### config.mk
export PLATFORM = asap7
export DESIGN_NAME = dac_sweep_sequencer
export DESIGN_NICKNAME = d
export VERILOG_FILES = /design/src/rtl/nab_seq_pkg.sv /design/src/rtl/aux_averager.sv /design/src/rtl/dac_sweep_sequencer.sv
export SDC_FILE = /design/constraint.sdc
export NUM_CORES = 1
export LEC_CHECK = 0
export BUFFER_PORTS_ARGS = -buffer_cell BUFx2_ASAP7_75t_R
export CORE_ASPECT_RATIO = 0.8
export CORE_MARGIN = 1
export CORE_UTILIZATION = 64
export CORNER = WC
export DETAILED_ROUTE_END_ITERATION = 10
export PLACE_DENSITY = 0.95
export SETUP_SLACK_MARGIN = 50.0
export SLEW_MARGIN = 40
export SYNTH_ARGS = -nofsm -noshare
export SYNTH_HDL_FRONTEND = slang
export SYNTH_SLANG_ARGS = --single-unit
### constraint.sdc
# times in ps, capacitances in fF
create_clock -name S_AXI_ACLK -period 2560 [get_ports S_AXI_ACLK]
set_input_delay 0 -clock S_AXI_ACLK [delete_from_list [all_inputs] [get_ports S_AXI_ACLK]]
set_output_delay 0 -clock S_AXI_ACLK [all_outputs]
set_load 1 [all_outputs]
### src/rtl/nab_seq_pkg.sv
// Shared constants and state encoding for the DAC sweep sequencer.
package nab_seq_pkg;

  localparam int DEF_DAC_XFER_CYCLES = 40;
  localparam int RES_W               = 12;

  typedef enum logic [2:0] {
    ST_IDLE   = 3'd0,
    ST_LOAD   = 3'd1,
    ST_START  = 3'd2,
    ST_XFER   = 3'd3,
    ST_SETTLE = 3'd4,
    ST_SAMPLE = 3'd5,
    ST_RESULT = 3'd6
  } seq_state_e;

endpackage

### src/rtl/aux_averager.sv
// Selects one XADC aux channel and averages 2^LOG2_AVG captures spaced gap+1 cycles apart.
// done/avg_out are combinational in the final capture cycle so the caller can register them.
module aux_averager
  import nab_seq_pkg::*;
#(
  parameter int LOG2_AVG = 2
) (
  input  logic             clk,
  input  logic             rst_n,
  input  logic             clear,
  input  logic             start,
  input  logic [7:0]       gap,
  input  logic [1:0]       aux_sel,
  input  logic [RES_W-1:0] aux0,
  input  logic [RES_W-1:0] aux1,
  input  logic [RES_W-1:0] aux2,
  input  logic [RES_W-1:0] aux3,
  output logic             done,
  output logic [RES_W-1:0] avg_out
);

  localparam int ACC_W = RES_W + LOG2_AVG;
  localparam int CNT_W = LOG2_AVG + 1;
  localparam logic [CNT_W-1:0] AVG_LAST = CNT_W'((1 << LOG2_AVG) - 1);

  logic [ACC_W-1:0] acc_r;
  logic [CNT_W-1:0] cap_cnt_r;
  logic [7:0]       gap_cnt_r;
  logic             active_r;

  logic [RES_W-1:0] sel_s;
  logic             capture_s;
  logic [CNT_W-1:0] cur_cnt_s;
  logic [ACC_W-1:0] base_s;
  logic [ACC_W-1:0] sum_s;

  // Channel mux
  always_comb begin
    case (aux_sel)
      2'd0:    sel_s = aux0;
      2'd1:    sel_s = aux1;
      2'd2:    sel_s = aux2;
      2'd3:    sel_s = aux3;
      default: sel_s = aux0;
    endcase
  end

  // Capture decision; the start cycle restarts the sum from zero
  always_comb begin
    capture_s = start | (active_r & (gap_cnt_r == 8'd0));
    if (start) begin
      cur_cnt_s = '0;
      base_s    = '0;
    end else begin
      cur_cnt_s = cap_cnt_r;
      base_s    = acc_r;
    end
    sum_s   = base_s + ACC_W'(sel_s);
    done    = capture_s & (cur_cnt_s == AVG_LAST);
    avg_out = RES_W'(sum_s >> LOG2_AVG);
  end

  // Accumulator and capture/gap counters
  always_ff @(posedge clk or negedge rst_n) begin
    if (!rst_n) begin
      acc_r     <= '0;
      cap_cnt_r <= '0;
      gap_cnt_r <= 8'd0;
      active_r  <= 1'b0;
    end else if (clear) begin
      acc_r     <= '0;
      cap_cnt_r <= '0;
      gap_cnt_r <= 8'd0;
      active_r  <= 1'b0;
    end else if (capture_s) begin
      acc_r     <= sum_s;
      cap_cnt_r <= cur_cnt_s + CNT_W'(1);
      gap_cnt_r <= gap;
      active_r  <= ~done;
    end else if (active_r) begin
      gap_cnt_r <= gap_cnt_r - 8'd1;
    end
  end

endmodule

### src/rtl/dac_sweep_sequencer.sv
// Steps the PMOD DAC through a code sweep and streams one averaged XADC reading per step.
module dac_sweep_sequencer
  import nab_seq_pkg::*;
#(
  parameter int DAC_XFER_CYCLES = DEF_DAC_XFER_CYCLES,
  parameter int LOG2_AVG        = 2,
  parameter int SETTLE_W        = 32
) (
  input  logic                S_AXI_ACLK,
  input  logic                S_AXI_ARESETN,
  input  logic                cfg_start,
  input  logic                cfg_abort,
  input  logic [15:0]         cfg_start_code,
  input  logic [15:0]         cfg_step,
  input  logic [15:0]         cfg_num_steps,
  input  logic [SETTLE_W-1:0] cfg_settle_cycles,
  input  logic [7:0]          cfg_sample_gap,
  input  logic [1:0]          cfg_aux_sel,
  input  logic [RES_W-1:0]    measured_aux0,
  input  logic [RES_W-1:0]    measured_aux1,
  input  logic [RES_W-1:0]    measured_aux2,
  input  logic [RES_W-1:0]    measured_aux3,
  output logic [15:0]         dac_din,
  output logic                dac_load_din,
  output logic                dac_start,
  output logic                res_valid,
  input  logic                res_ready,
  output logic [15:0]         res_code,
  output logic [RES_W-1:0]    res_sample,
  output logic [15:0]         res_index,
  output logic                res_clipped,
  output logic                busy,
  output logic                done,
  output logic                aborted
);

  localparam logic [SETTLE_W-1:0] XFER_LAST = SETTLE_W'(DAC_XFER_CYCLES - 1);

  seq_state_e          state_r;
  logic [15:0]         code_r;
  logic [15:0]         step_r;
  logic [15:0]         num_steps_r;
  logic [15:0]         index_r;
  logic [SETTLE_W-1:0] settle_r;
  logic [SETTLE_W-1:0] wait_r;
  logic [7:0]          gap_r;
  logic [1:0]          aux_sel_r;
  logic                clipped_r;
  logic                avg_start_r;

  logic [16:0]         sum17_s;
  logic [15:0]         next_code_s;
  logic                next_clip_s;
  logic                last_step_s;
  logic                abort_s;
  logic                avg_done_s;
  logic [RES_W-1:0]    avg_out_s;

  // Saturating code step and end-of-sweep detection
  always_comb begin
    sum17_s = {1'b0, code_r} + {1'b0, step_r};
    if (sum17_s[16]) begin
      next_code_s = 16'hFFFF;
    end else begin
      next_code_s = sum17_s[15:0];
    end
    next_clip_s = clipped_r | sum17_s[16];
    last_step_s = ((index_r + 16'd1) == num_steps_r);
    abort_s     = cfg_abort & (state_r != ST_IDLE);
  end

  aux_averager #(
    .LOG2_AVG (LOG2_AVG)
  ) u_avg (
    .clk     (S_AXI_ACLK),
    .rst_n   (S_AXI_ARESETN),
    .clear   (abort_s),
    .start   (avg_start_r),
    .gap     (gap_r),
    .aux_sel (aux_sel_r),
    .aux0    (measured_aux0),
    .aux1    (measured_aux1),
    .aux2    (measured_aux2),
    .aux3    (measured_aux3),
    .done    (avg_done_s),
    .avg_out (avg_out_s)
  );

  // Sequencer FSM with registered strobes and result payload
  always_ff @(posedge S_AXI_ACLK or negedge S_AXI_ARESETN) begin
    if (!S_AXI_ARESETN) begin
      state_r      <= ST_IDLE;
      code_r       <= 16'd0;
      step_r       <= 16'd0;
      num_steps_r  <= 16'd0;
      index_r      <= 16'd0;
      settle_r     <= '0;
      wait_r       <= '0;
      gap_r        <= 8'd0;
      aux_sel_r    <= 2'd0;
      clipped_r    <= 1'b0;
      avg_start_r  <= 1'b0;
      dac_din      <= 16'd0;
      dac_load_din <= 1'b0;
      dac_start    <= 1'b0;
      res_valid    <= 1'b0;
      res_code     <= 16'd0;
      res_sample   <= '0;
      res_index    <= 16'd0;
      res_clipped  <= 1'b0;
      busy         <= 1'b0;
      done         <= 1'b0;
      aborted      <= 1'b0;
    end else begin
      dac_load_din <= 1'b0;
      dac_start    <= 1'b0;
      done         <= 1'b0;
      avg_start_r  <= 1'b0;
      if (abort_s) begin
        state_r   <= ST_IDLE;
        res_valid <= 1'b0;
        busy      <= 1'b0;
        aborted   <= 1'b1;
      end else begin
        case (state_r)
          ST_IDLE: begin
            if (cfg_start) begin
              if (cfg_abort) begin
                aborted <= 1'b1;
              end else if (cfg_num_steps == 16'd0) begin
                done <= 1'b1;
              end else begin
                code_r       <= cfg_start_code;
                step_r       <= cfg_step;
                num_steps_r  <= cfg_num_steps;
                settle_r     <= cfg_settle_cycles;
                gap_r        <= cfg_sample_gap;
                aux_sel_r    <= cfg_aux_sel;
                index_r      <= 16'd0;
                clipped_r    <= 1'b0;
                aborted      <= 1'b0;
                busy         <= 1'b1;
                dac_din      <= cfg_start_code;
                dac_load_din <= 1'b1;
                state_r      <= ST_LOAD;
              end
            end
          end
          ST_LOAD: begin
            dac_start <= 1'b1;
            state_r   <= ST_START;
          end
          ST_START: begin
            wait_r  <= XFER_LAST;
            state_r <= ST_XFER;
          end
          ST_XFER: begin
            if (wait_r != '0) begin
              wait_r <= wait_r - SETTLE_W'(1);
            end else if (settle_r == '0) begin
              avg_start_r <= 1'b1;
              state_r     <= ST_SAMPLE;
            end else begin
              wait_r  <= settle_r - SETTLE_W'(1);
              state_r <= ST_SETTLE;
            end
          end
          ST_SETTLE: begin
            if (wait_r != '0) begin
              wait_r <= wait_r - SETTLE_W'(1);
            end else begin
              avg_start_r <= 1'b1;
              state_r     <= ST_SAMPLE;
            end
          end
          ST_SAMPLE: begin
            if (avg_done_s) begin
              res_valid   <= 1'b1;
              res_sample  <= avg_out_s;
              res_code    <= code_r;
              res_index   <= index_r;
              res_clipped <= clipped_r;
              state_r     <= ST_RESULT;
            end
          end
          ST_RESULT: begin
            if (res_ready) begin
              res_valid <= 1'b0;
              if (last_step_s) begin
                busy    <= 1'b0;
                done    <= 1'b1;
                state_r <= ST_IDLE;
              end else begin
                index_r      <= index_r + 16'd1;
                code_r       <= next_code_s;
                clipped_r    <= next_clip_s;
                dac_din      <= next_code_s;
                dac_load_din <= 1'b1;
                state_r      <= ST_LOAD;
              end
            end
          end
          default: begin
            busy    <= 1'b0;
            state_r <= ST_IDLE;
          end
        endcase
      end
    end
  end

endmodule

==> results of run 1 <==
==> critical path: cells and delay by family, from the launching register on <==
family,cells,cell delay [ps]
buffers and inverters,2,85
AOI/OAI and AO/OA,2,130
DFF,1,145
xor gates and xnor gates,1,56
and+or+nand+nor,7,531
==> power by group through the flow <==
stage	Sequential [W]	Clock, W	Combinational, W
after floorplan	0.000112	0	0.000166
after global placement	0.000122	0	0.000174
after detailed placement	0.000123	0	0.000179
after CTS	0.000122	0.0000753	0.000205
after global routing	0.000126	0.0000796	0.000229
final	0.000126	0.0000780	0.000225
==> sequential cells by signal, summed over array words and instances, names as in the netlist, 12 cells and up <==
register,cells
step_r,16
code_r,16
res_sample,12
settle_r,32
res_index,16
u_avg.acc_r,14
res_code,16
wait_r,32
num_steps_r,16
index_r,16
==> repair_timing <==
action | 4_1_cts | 5_1_grt
hold buffers | 403 | 68
endpoints found under the hold margin | 277 | 90
endpoints found under the setup margin | 0 | 0
==> logic make-up after synthesis <==
logic type                 after synthesis  share of synthesized area, %
AOI/OAI and AO/OA                      451                          23.2
xor gates and xnor gates               102                          7.94
adders and majority gates               19                          1.35
buffers and inverters                  252                          6.97
DFF                                    220                          40.5
other                                    1                        0.0212
and+or+nand+nor                        452                          20.0
==> final timing paths <==
kind,startpoint,endpoint,slack (ps),cells after the start
max in group asynchronous,S_AXI_ARESETN,num_steps_r[14],2289,12
setup reg to reg,index_r[0],code_r[4],1570,12
hold reg to reg,busy,busy,83,1
hold / removal,cfg_step[7],step_r[7],4,7
setup / recovery,index_r[0],code_r[4],1570,12
min in group asynchronous,S_AXI_ARESETN,step_r[14],14,8
==> per-stage QoR <==
step,hold WS (ps),setup slack (ps)
detailed placement,33.5,1608
CTS,-47.3,1601
global route,-0.933,1566
finish,4.40,1570
floorplan,-28.2,1624
global placement,32.9,1620
==> layer usage <==
layer / track usage (%) / vias to the layer above
M7: 0 / -
M6: 0 / 5
M5: 5.86 / 17
M4: 5.30 / 489
M3: 39.0 / 2861
M2: 39.5 / 10307
M1: - / 6594
==> layout by cell type (no fill, tap or decap), types with 10 or more instances in the layout <==
| cell | count |
|---|---|
| OA211x2 | 57 |
| OR3x1 | 44 |
| AO21x1 | 174 |
| OAI21x1 | 27 |
| AOI21x1 | 27 |
| INVx1 | 145 |
| AO32x1 | 25 |
| OR4x1 | 10 |
| AND5x1 | 16 |
| AND4x1 | 29 |
| OR2x2 | 46 |
| AND3x1 | 41 |
| MAJx2 | 15 |
| OA21x2 | 102 |
| XOR2x2 | 26 |
| DFFASRHQNx1 | 220 |
| TIEHIx1 | 220 |
| BUFx2 | 686 |
| NAND2x1 | 108 |
| AND2x2 | 49 |
| BUFx8 | 36 |
| XNOR2x2 | 75 |
| NOR2x1 | 94 |
==> Yosys cell counts, types with 4 or more instances <==
| cell type | n |
|---|---|
| OR5x1 | 8 |
| AOI21x1 | 27 |
| AO21x1 | 176 |
| OR4x1 | 10 |
| NOR2x1 | 94 |
| FAx1 | 4 |
| XOR2x2 | 26 |
| AO32x1 | 25 |
| AND4x1 | 29 |
| AND5x1 | 16 |
| OA21x2 | 102 |
| OAI22x1 | 4 |
| OA222x2 | 4 |
| AO22x1 | 4 |
| NAND2x1 | 108 |
| XNOR2x2 | 75 |
| NAND3x1 | 4 |
| AND3x1 | 41 |
| OR3x1 | 44 |
| OR2x2 | 46 |
| INVx1 | 145 |
| MAJx2 | 15 |
| DFFASRHQNx1 | 220 |
| BUFx2 | 95 |
| OA211x2 | 57 |
| AND2x2 | 49 |
| BUFx3 | 10 |
| OAI21x1 | 27 |
| AOI22x1 | 6 |
==> final cells by class <==
| class | count | area, um^2 |
|---|---|---|
| tie | 220 | 9.62 |
| tap | 118 | 3.44 |
| fill | 1046 | 44.9 |
| clock inverter | 6 | 0.437 |
| sequential | 220 | 83.4 |
| timing repair buffer | 706 | 55.0 |
| multi-input combinational | 1024 | 108 |
| clock buffer | 46 | 7.57 |
| inverter | 146 | 6.42 |
==> metrics, run 1 <==
Iter 0 DRT Violations=673; Crit-path slowest cell=DFFASRHQNx1; share of the synthesized area in the top cell type=40.5%; critical path class=flop to flop; TritonCTS Buffers=28; fin area=274 um^2; internal power=0.000257 W; top routing layer used=M7; crit share post-route=38.7%; Syn Area/Cell=0.138 um^2; clock slew at reported path FFs=28 ps; Pleak=3100 nW; ANT nets after route=0; Final min period=990 ps; power density over the cells=1560 mW/mm^2; Syn Std Cell Area=206 um^2; first-pass GRT wire length=9.37 mm; RSZ-0062 raised after global routing=no; Reg power frac=29.4%; Skew-Pair Late Insertion Delay=160 ps; largest net degree at the start of global routing=88; Max H-tree Level=1; Largest stage delay, worst path=145 ps; leading area contributor after synthesis=DFFASRHQNx1; die area=398 um^2; vias=20273; Via density=8.15; Die X=22.1 um; Seq/Total Area, Yosys=40.5%; Sw Share=39.3%; crit path max fanout=25; GPL Wtd Cong=0.594; wire length on M3=3.49 mm; M4 WL post-DR=1.24 mm; Worst Path Required=2685 ps; Net Switching=0.000169 W; Setup TNS=0 ps; wire length per cell=2.80 um; Worst Setup End Kind=flop; Peak Freq=1.01 GHz; DRT Pass-1 Iters=4; cell count after synthesis=1497; VDD IR-drop max=0.000804 V; Port Buffer Count=209; Tightest Hold Check Type=input pin to flop; gr ovfl total=0; Final setup viols=0; Initial Util=64.6%; dpl hpwl=3.37 mm; CTS Buffer Depth=3; clock root buffer=BUFx4; Detailed Route WL=6.97 mm; wire length on M2=1.75 mm; placed inst area=229 um^2; total clock sinks=220; max_cap viols=0; Startpoint Class=flop; most used cell, CP=OR5x1; share of layout cells above drive strength 1=48.6%; IO Count=210; CP cell instances=OR5x1, OR5x1, XNOR2x2, AND4x1, AND5x1, AO21x2, AND2x4, INVx3, NAND2x2, OR3x1, OA211x2, BUFx2; Core Util, Final=85.9%; core area=319 um^2; DR DRC count=0; Worst Max-Slew Pin Slew=199 ps; GRT Resource Usage Total=18.3%; Final nets=2493; Layout area overhead=33.0%; async set or reset register ratio after synthesis=100%; status=complete, no violations; fin cells=2486; Clock power frac=18.2%; Synth area leaders=DFFASRHQNx1 (40%), AO21x1 (7.5%), XNOR2x2 (5.8%); max-slew violation count=0; post-CTS setup buffer count=0; cell row count=59; combinational power share=52.4%; Final Hold Vio Count=0; Yosys reg bits=220; Synth cell types=45; Die Y=18.1 um; placed cells=1954; Worst Path Arrival=1116 ps; clk_skew=17.8 ps; vias in the first global route=17359; relative slew slack=37.9%; # diodes=0; PnR Total Power=0.000429 W; Synth Warn #=1; Post-synth top flop=DFFASRHQNx1; TritonCTS clock tree=done
Power figures use the tool's default switching activity.
==> inputs of run 2 (changes only) <==
--- a/config.mk
+++ b/config.mk
@@ -8,10 +8,10 @@
 export BUFFER_PORTS_ARGS = -buffer_cell BUFx2_ASAP7_75t_R
 export CORE_ASPECT_RATIO = 0.8
 export CORE_MARGIN = 1
-export CORE_UTILIZATION = 64
+export CORE_UTILIZATION = 59
 export CORNER = WC
 export DETAILED_ROUTE_END_ITERATION = 10
-export PLACE_DENSITY = 0.95
+export PLACE_DENSITY = 0.94
 export SETUP_SLACK_MARGIN = 50.0
 export SLEW_MARGIN = 40
 export SYNTH_ARGS = -nofsm -noshare
==> constraint.sdc (replaced) <==
# times in ps, capacitances in fF
create_clock -name S_AXI_ACLK -period 970 [get_ports S_AXI_ACLK]
set_input_delay 0 -clock S_AXI_ACLK [delete_from_list [all_inputs] [get_ports S_AXI_ACLK]]
set_output_delay 0 -clock S_AXI_ACLK [all_outputs]
set_load 1 [all_outputs]
==> run 2 against run 1 <==
- first-iteration DRC count fell by 15%
- via count decreased by 6.0%
- maximum frequency up 6.7%
- critical endpoint unchanged
- total power rose to 2.5 times the previous value
- critical path depth increased by 3
- register-to-register slack worse by 1500 ps
- sequential share of layout area grew 0.24 points
- sequential power increased to 2.6 times the previous value
- setup slack got worse by 1500 ps
- highest routed layer is now M6
- flip-flop and latch count did not move
==> metrics, run 2 (synthesis results as in run 1) <==
CP cell instances=OR2x2, MAJx2, MAJx2, FAx1, INVx1, MAJx2, AO211x2, OA211x2, OA21x2, AO221x1, AND2x2, NAND2x2, OR3x1, OA211x2, BUFx2; RSZ-0062 raised after global routing=no; Max H-tree Level=1 (unchanged); GPL Wtd Cong=0.580 (-2.4%); relative slew slack=35.4% (-2.6 points); ANT nets after route=0 (unchanged); top routing layer used=M6; dpl hpwl=3.35 mm (-0.66%); Skew-Pair Late Insertion Delay=155 ps (-5 ps); Detailed Route WL=6.21 mm (-11%); core area=343 um^2 (+7.6%); first-pass GRT wire length=8.62 mm (-7.9%); crit share post-route=95.7% (+57 points); max-slew violation count=0 (unchanged); Tightest Hold Check Type=input pin to flop; Fillers=1279 (+22%); Final min period=928 ps (-61.9 ps); Layout area overhead=32.0%; Worst Setup End Kind=flop; share of layout cells above drive strength 1=48.4% (-0.13 points); gr ovfl total=0 (unchanged); status=complete, no violations; clock slew at reported path FFs=28 ps (about the same); Initial Util=60.0% (-4.5 points); Worst Max-Slew Pin Slew=207 ps (+8.16 ps); placed inst area=230 um^2 (+0.48%); M4 WL post-DR=973 um (-22%); cell row count=61 (+3.4%); Clock power frac=16.3% (-1.9 points); Sw Share=39.1% (-0.20 points); crit path max fanout=9 (-64%); clock root buffer=BUFx4; Worst Path Required=1091 ps (-1594 ps); wire length on M3=3.17 mm (-9.2%); # diodes=0 (unchanged); final worst slack=41.6 ps (-1528 ps); critical path class=flop to flop; internal power=0.000656 W (+160%); Peak Freq=1.08 GHz (+6.7%); commonest cells after routing, fill and taps aside=BUFx2 (692), DFFASRHQNx1 (220), TIEHIx1 (220), AO21x1 (175), INVx1 (145); Largest stage delay, worst path=120 ps (-24 ps); vias in the first global route=16981 (-2.2%); VDD IR-drop max=0.00236 V (+190%); most common cell after layout, fill and taps aside=BUFx2; combinational power share=53.5% (+1.1 points); most used cell, CP=MAJx2; Crit-path slowest cell=DFFASRHQNx1; Port Buffer Count=209 (unchanged); wire length per cell=2.50 um (-11%); pre-CTS setup slack=110 ps (-1498 ps); Reg power frac=30.2% (+0.8 points); fin area=272 um^2 (-0.78%); Final Hold Vio Count=0 (unchanged); Die X=22.9 um (+3.8%); DRT Pass-1 Iters=4 (unchanged); max_cap viols=0 (unchanged); total clock sinks=220 (unchanged); Final setup viols=0 (unchanged); vias=19057 (-6.0%); clk_skew=16.2 ps (-1.62 ps); Final nets=2490 (-0.12%); die area=429 um^2 (+7.6%); Net Switching=0.000424 W (+150%); wire length on M2=1.71 mm (-2.2%); PnR Total Power=0.00108 W (+150%); Largest regs=settle_r x32, wait_r x32; power density over the cells=3980 mW/mm^2 (+150%); IO Count=210 (unchanged); GRT Resource Usage Total=15.4% (-2.9 points); CTS Buffer Depth=3 (unchanged); Via density=7.67 (-5.9%); Setup TNS=0 ps (unchanged); Iter 0 DRT Violations=575 (-15%); Die Y=18.7 um (+3.7%); TritonCTS Buffers=27 (-3.6%); largest net degree at the start of global routing=69 (-22%); TritonCTS clock tree=done; Worst Path Arrival=1050 ps (-66 ps); DR DRC count=0 (unchanged); Pleak=3030 nW (-2.2%); Startpoint Class=flop
## run 2: final cells by class
cell class | count | area [um^2] | share of cell area (%)
sequential | 220 | 83.4 | 30.6
inverter | 146 | 6.42 | 2.36
tie | 220 | 9.62 | 3.54
tap | 122 | 3.56 | 1.31
clock buffer | 45 | 6.39 | 2.35
clock inverter | 3 | 0.219 | 0.0804
timing repair buffer | 704 | 54.1 | 19.9
multi-input combinational | 1024 | 108 | 39.8
## run 2: worst max-delay path, delay by kind of cell (launching register included)
kind	cells	cell delay, ps
flip-flops	1	120
buffers and inverters	2	64
AND/OR/NAND/NOR	4	212
adder cells (fa/ha/maj)	4	213
AO/OA/AOI/OAI	5	280
## run 2: final timing paths
kind	from	end	slack, ps	cells past startpoint
max	code_r[0]	code_r[4]	42	15
min	cfg_step[14]	step_r[14]	7	7
max reg2reg	code_r[0]	code_r[4]	42	15
min reg2reg	busy	busy	85	1
max in group asynchronous	S_AXI_ARESETN	u_avg.acc_r[2]	792	10
min in group asynchronous	S_AXI_ARESETN	num_steps_r[4]	19	8
## run 2: layer usage
| metal | track usage (%) | vias up |
|---|---|---|
| M5 | 4.12 | 3 |
| M7 | 0 | - |
| M6 | 0 | 0 |
| M3 | 33.2 | 2286 |
| M1 | - | 6584 |
| M2 | 33.7 | 9843 |
| M4 | 4.22 | 341 |
## run 2: power by group through the flow
stage / registers, W / clock network (W) / logic, W
6_report: 0.000328 / 0.000176 / 0.000579
5_1_grt: 0.000329 / 0.000182 / 0.000592
4_1_cts: 0.000319 / 0.000171 / 0.000539
3_5_place_dp: 0.000321 / 0 / 0.000470
3_3_place_gp: 0.000319 / 0 / 0.000459
2_1_floorplan: 0.000295 / 0 / 0.000437
## run 2: per-stage QoR
step	std cells	hold slack (ps)	util (%)
floorplan	1716	-28.2	-
global placement	1957	33.0	66.4
detailed placement	1968	32.9	67.1
CTS	2420	-43.0	77.6
global route	2484	1.29	79.3
finish	2484	7.42	79.3
## run 2: what timing repair did
item | 4_1_cts | 5_1_grt
hold buffers | 404 | 60
endpoints found under the hold margin | 257 | 33
setup buffers | 0 | 0
endpoints found under the setup margin | 0 | 1
==> inputs of run 3 (changes only) <==
--- a/config.mk
+++ b/config.mk
@@ -8,10 +8,10 @@
 export BUFFER_PORTS_ARGS = -buffer_cell BUFx2_ASAP7_75t_R
 export CORE_ASPECT_RATIO = 0.8
 export CORE_MARGIN = 1
-export CORE_UTILIZATION = 59
+export CORE_UTILIZATION = 35
 export CORNER = WC
 export DETAILED_ROUTE_END_ITERATION = 10
-export PLACE_DENSITY = 0.94
+export PLACE_DENSITY = 0.66
 export SETUP_SLACK_MARGIN = 50.0
 export SLEW_MARGIN = 40
 export SYNTH_ARGS = -nofsm -noshare
==> run 3 against run 2 <==
- clock skew decreased by 2.2 ps
- clock-buffer cell count is 26 lower
- routed wire length is 16% lower
- total power decreased by 4.5%
- non-clock buffer count decreased by 107
- flip-flop and latch count unchanged
- die area grew 61%
- setup slack improved by 60 ps
==> metrics, run 3 (synthesis results as in run 1) <==
status=complete, no violations; Worst Path Arrival=986 ps (-64 ps); Final min period=869 ps (-59.7 ps); TritonCTS Buffers=16 (-41%); clk_skew=14.0 ps (-2.19 ps); share of layout cells above drive strength 1=45.5% (-3.0 points); Setup TNS=0 ps (unchanged); Final setup viols=0 (unchanged); VDD IR-drop max=0.00184 V (-22%); dpl hpwl=3.63 mm (+8.5%); Final Hold Vio Count=0 (unchanged); clock root buffer=BUFx8; Worst Max-Slew Pin Slew=177 ps (-29.6 ps); DRT Pass-1 Iters=4 (unchanged); most common cell after layout, fill and taps aside=BUFx2; Max H-tree Level=1 (unchanged); Largest stage delay, worst path=135 ps (+14 ps); critical path class=flop to flop; die area=691 um^2 (+61%); power density over the cells=3890 mW/mm^2 (-2.3%); Worst Path Required=1087 ps (-4 ps); CTS Buffer Depth=3 (unchanged); Worst Setup End Kind=flop; relative slew slack=44.6% (+9.2 points); GPL Wtd Cong=0.577 (-0.48%); first-pass GRT wire length=8.15 mm (-5.4%); Pleak=2910 nW (-4.0%); crit share post-route=89.6% (-6.2 points); FF-to-FF path depth=12 (-3); core area=584 um^2 (+70%); RSZ-0062 raised after global routing=no; Reg2Reg Launch Point=index_r[1]; Initial Util=35.3% (-25 points); Via density=6.96 (-9.3%); Port Buffer Count=209 (unchanged); Core Util, Final=45.5% (-34 points); Skew-Pair Late Insertion Delay=126 ps (-29 ps); cell row count=80 (+31%); Die X=29.1 um (+27%); GRT Resource Usage Total=8.91% (-6.5 points); R2R Setup Slk=101 ps (+60 ps); Die Y=23.7 um (+27%); crit path max fanout=25 (+16); vias in the first global route=15664 (-7.8%); Largest regs=settle_r x32, wait_r x32; Startpoint Class=flop; total clock sinks=220 (unchanged); Crit-path slowest cell=DFFASRHQNx1; Detailed Route WL=5.22 mm (-16%); Layout area overhead=29.0%; gr ovfl total=0 (unchanged); # diodes=0 (unchanged); TritonCTS clock tree=done; IO Count=210 (unchanged); largest net degree at the start of global routing=75 (+8.7%); Post-CTS Hold Fix Bufs=353 (-13%); ANT nets after route=0 (unchanged); clock slew at reported path FFs=22 ps (-6 ps); max-slew violation count=0 (unchanged); DR DRC count=0 (unchanged); Iter 0 DRT Violations=451 (-22%); Tightest Hold Check Type=input pin to asynchronous set/reset pin; reg2reg end=code_r[4]; Peak Freq=1.15 GHz (+6.9%); max_cap viols=0 (unchanged); vias=16958 (-11%); post-CTS setup buffer count=0 (unchanged); commonest cells after routing, fill and taps aside=BUFx2 (574), DFFASRHQNx1 (220), TIEHIx1 (220), AO21x1 (175), INVx1 (145); CP cell instances=OR5x1, OR5x1, NOR2x1, XNOR2x2, OA211x2, AO21x1, AND2x4, INVx3, NAND2x2, OR3x1, OA211x2, BUFx2; Fillers=2939 (+130%); wire length per cell=2.14 um (-14%); Final nets=2372 (-4.7%)
-- run 3: cell count changes in the layout (fill, tap and decap cells not counted), moves of 3 or more --
cell / previous run / this run
BUFx4: 3 / 0
BUFx2: 692 / 574
BUFx5: 4 / 1
BUFx8: 30 / 6
BUFx16f: 6 / 17
INVx4: 0 / 3
BUFx6f: 1 / 5
-- run 3: worst max path at each step --
stage	depth (start not counted)	slack (ps)	from	end
floorplan	17	53	aux_sel_r[0]	res_sample[9]
global placement	13	110	aux_sel_r[0]	res_sample[9]
detailed placement	14	128	aux_sel_r[1]	res_sample[9]
CTS	12	117	index_r[1]	code_r[4]
global route	12	83	index_r[1]	code_r[2]
finish	12	101	index_r[1]	code_r[4]
-- run 3: final cells by class --
| type | count | area, um^2 | share of cell area [%] |
|---|---|---|---|
| multi-input cells | 1024 | 108 | 40.7 |
| clock inverters | 9 | 1.28 | 0.482 |
| clock buffers | 19 | 5.28 | 1.98 |
| repair buffers | 597 | 45.7 | 17.2 |
| tie cells | 220 | 9.62 | 3.62 |
| well taps | 201 | 5.86 | 2.20 |
| flip-flops and latches | 220 | 83.4 | 31.4 |
| inverters | 146 | 6.42 | 2.41 |
-- run 3: through the flow --
stage | total power, W | instance area [um^2] | std cells | worst slack (ps) | hold slack, ps
finish | 0.00103 | 266 | 2436 | 101 | 0.744
global route | 0.00107 | 266 | 2436 | 82.6 | 0.0309
CTS | 0.00103 | 265 | 2431 | 117 | 0.0193
detailed placement | 0.000798 | 233 | 2050 | 128 | 35.5
global placement | 0.000791 | 231 | 2041 | 110 | 35.4
floorplan | 0.000732 | 216 | 1716 | 53.4 | -28.2
-- run 3: critical path, delay by kind of cell (launching register included) --
kind / cells / cell delay, ps
AND/OR/NAND/NOR: 6 / 415
AO/OA/AOI/OAI: 3 / 152
flip-flops: 1 / 135
buffers and inverters: 2 / 84
XOR/XNOR: 1 / 65
-- run 3: metal layers --
| metal | vias to the layer above | track usage [%] | routed length [um] |
|---|---|---|---|
| M1 | 6340 | - | - |
| M2 | 9396 | 22.3 | 2130 |
| M3 | 1056 | 17.7 | 2430 |
| M4 | 166 | 1.87 | 491 |
| M5 | 0 | 1.69 | 170 |
| M6 | 0 | 0 | 0 |
| M7 | - | 0 | 0 |
-- run 3: power breakdown --
group / internal (W) / switching, W / leakage [nW]
clock network: 0.0000940 / 0.0000842 / 128
registers: 0.000238 / 0.0000815 / 460
logic: 0.000309 / 0.000226 / 2320
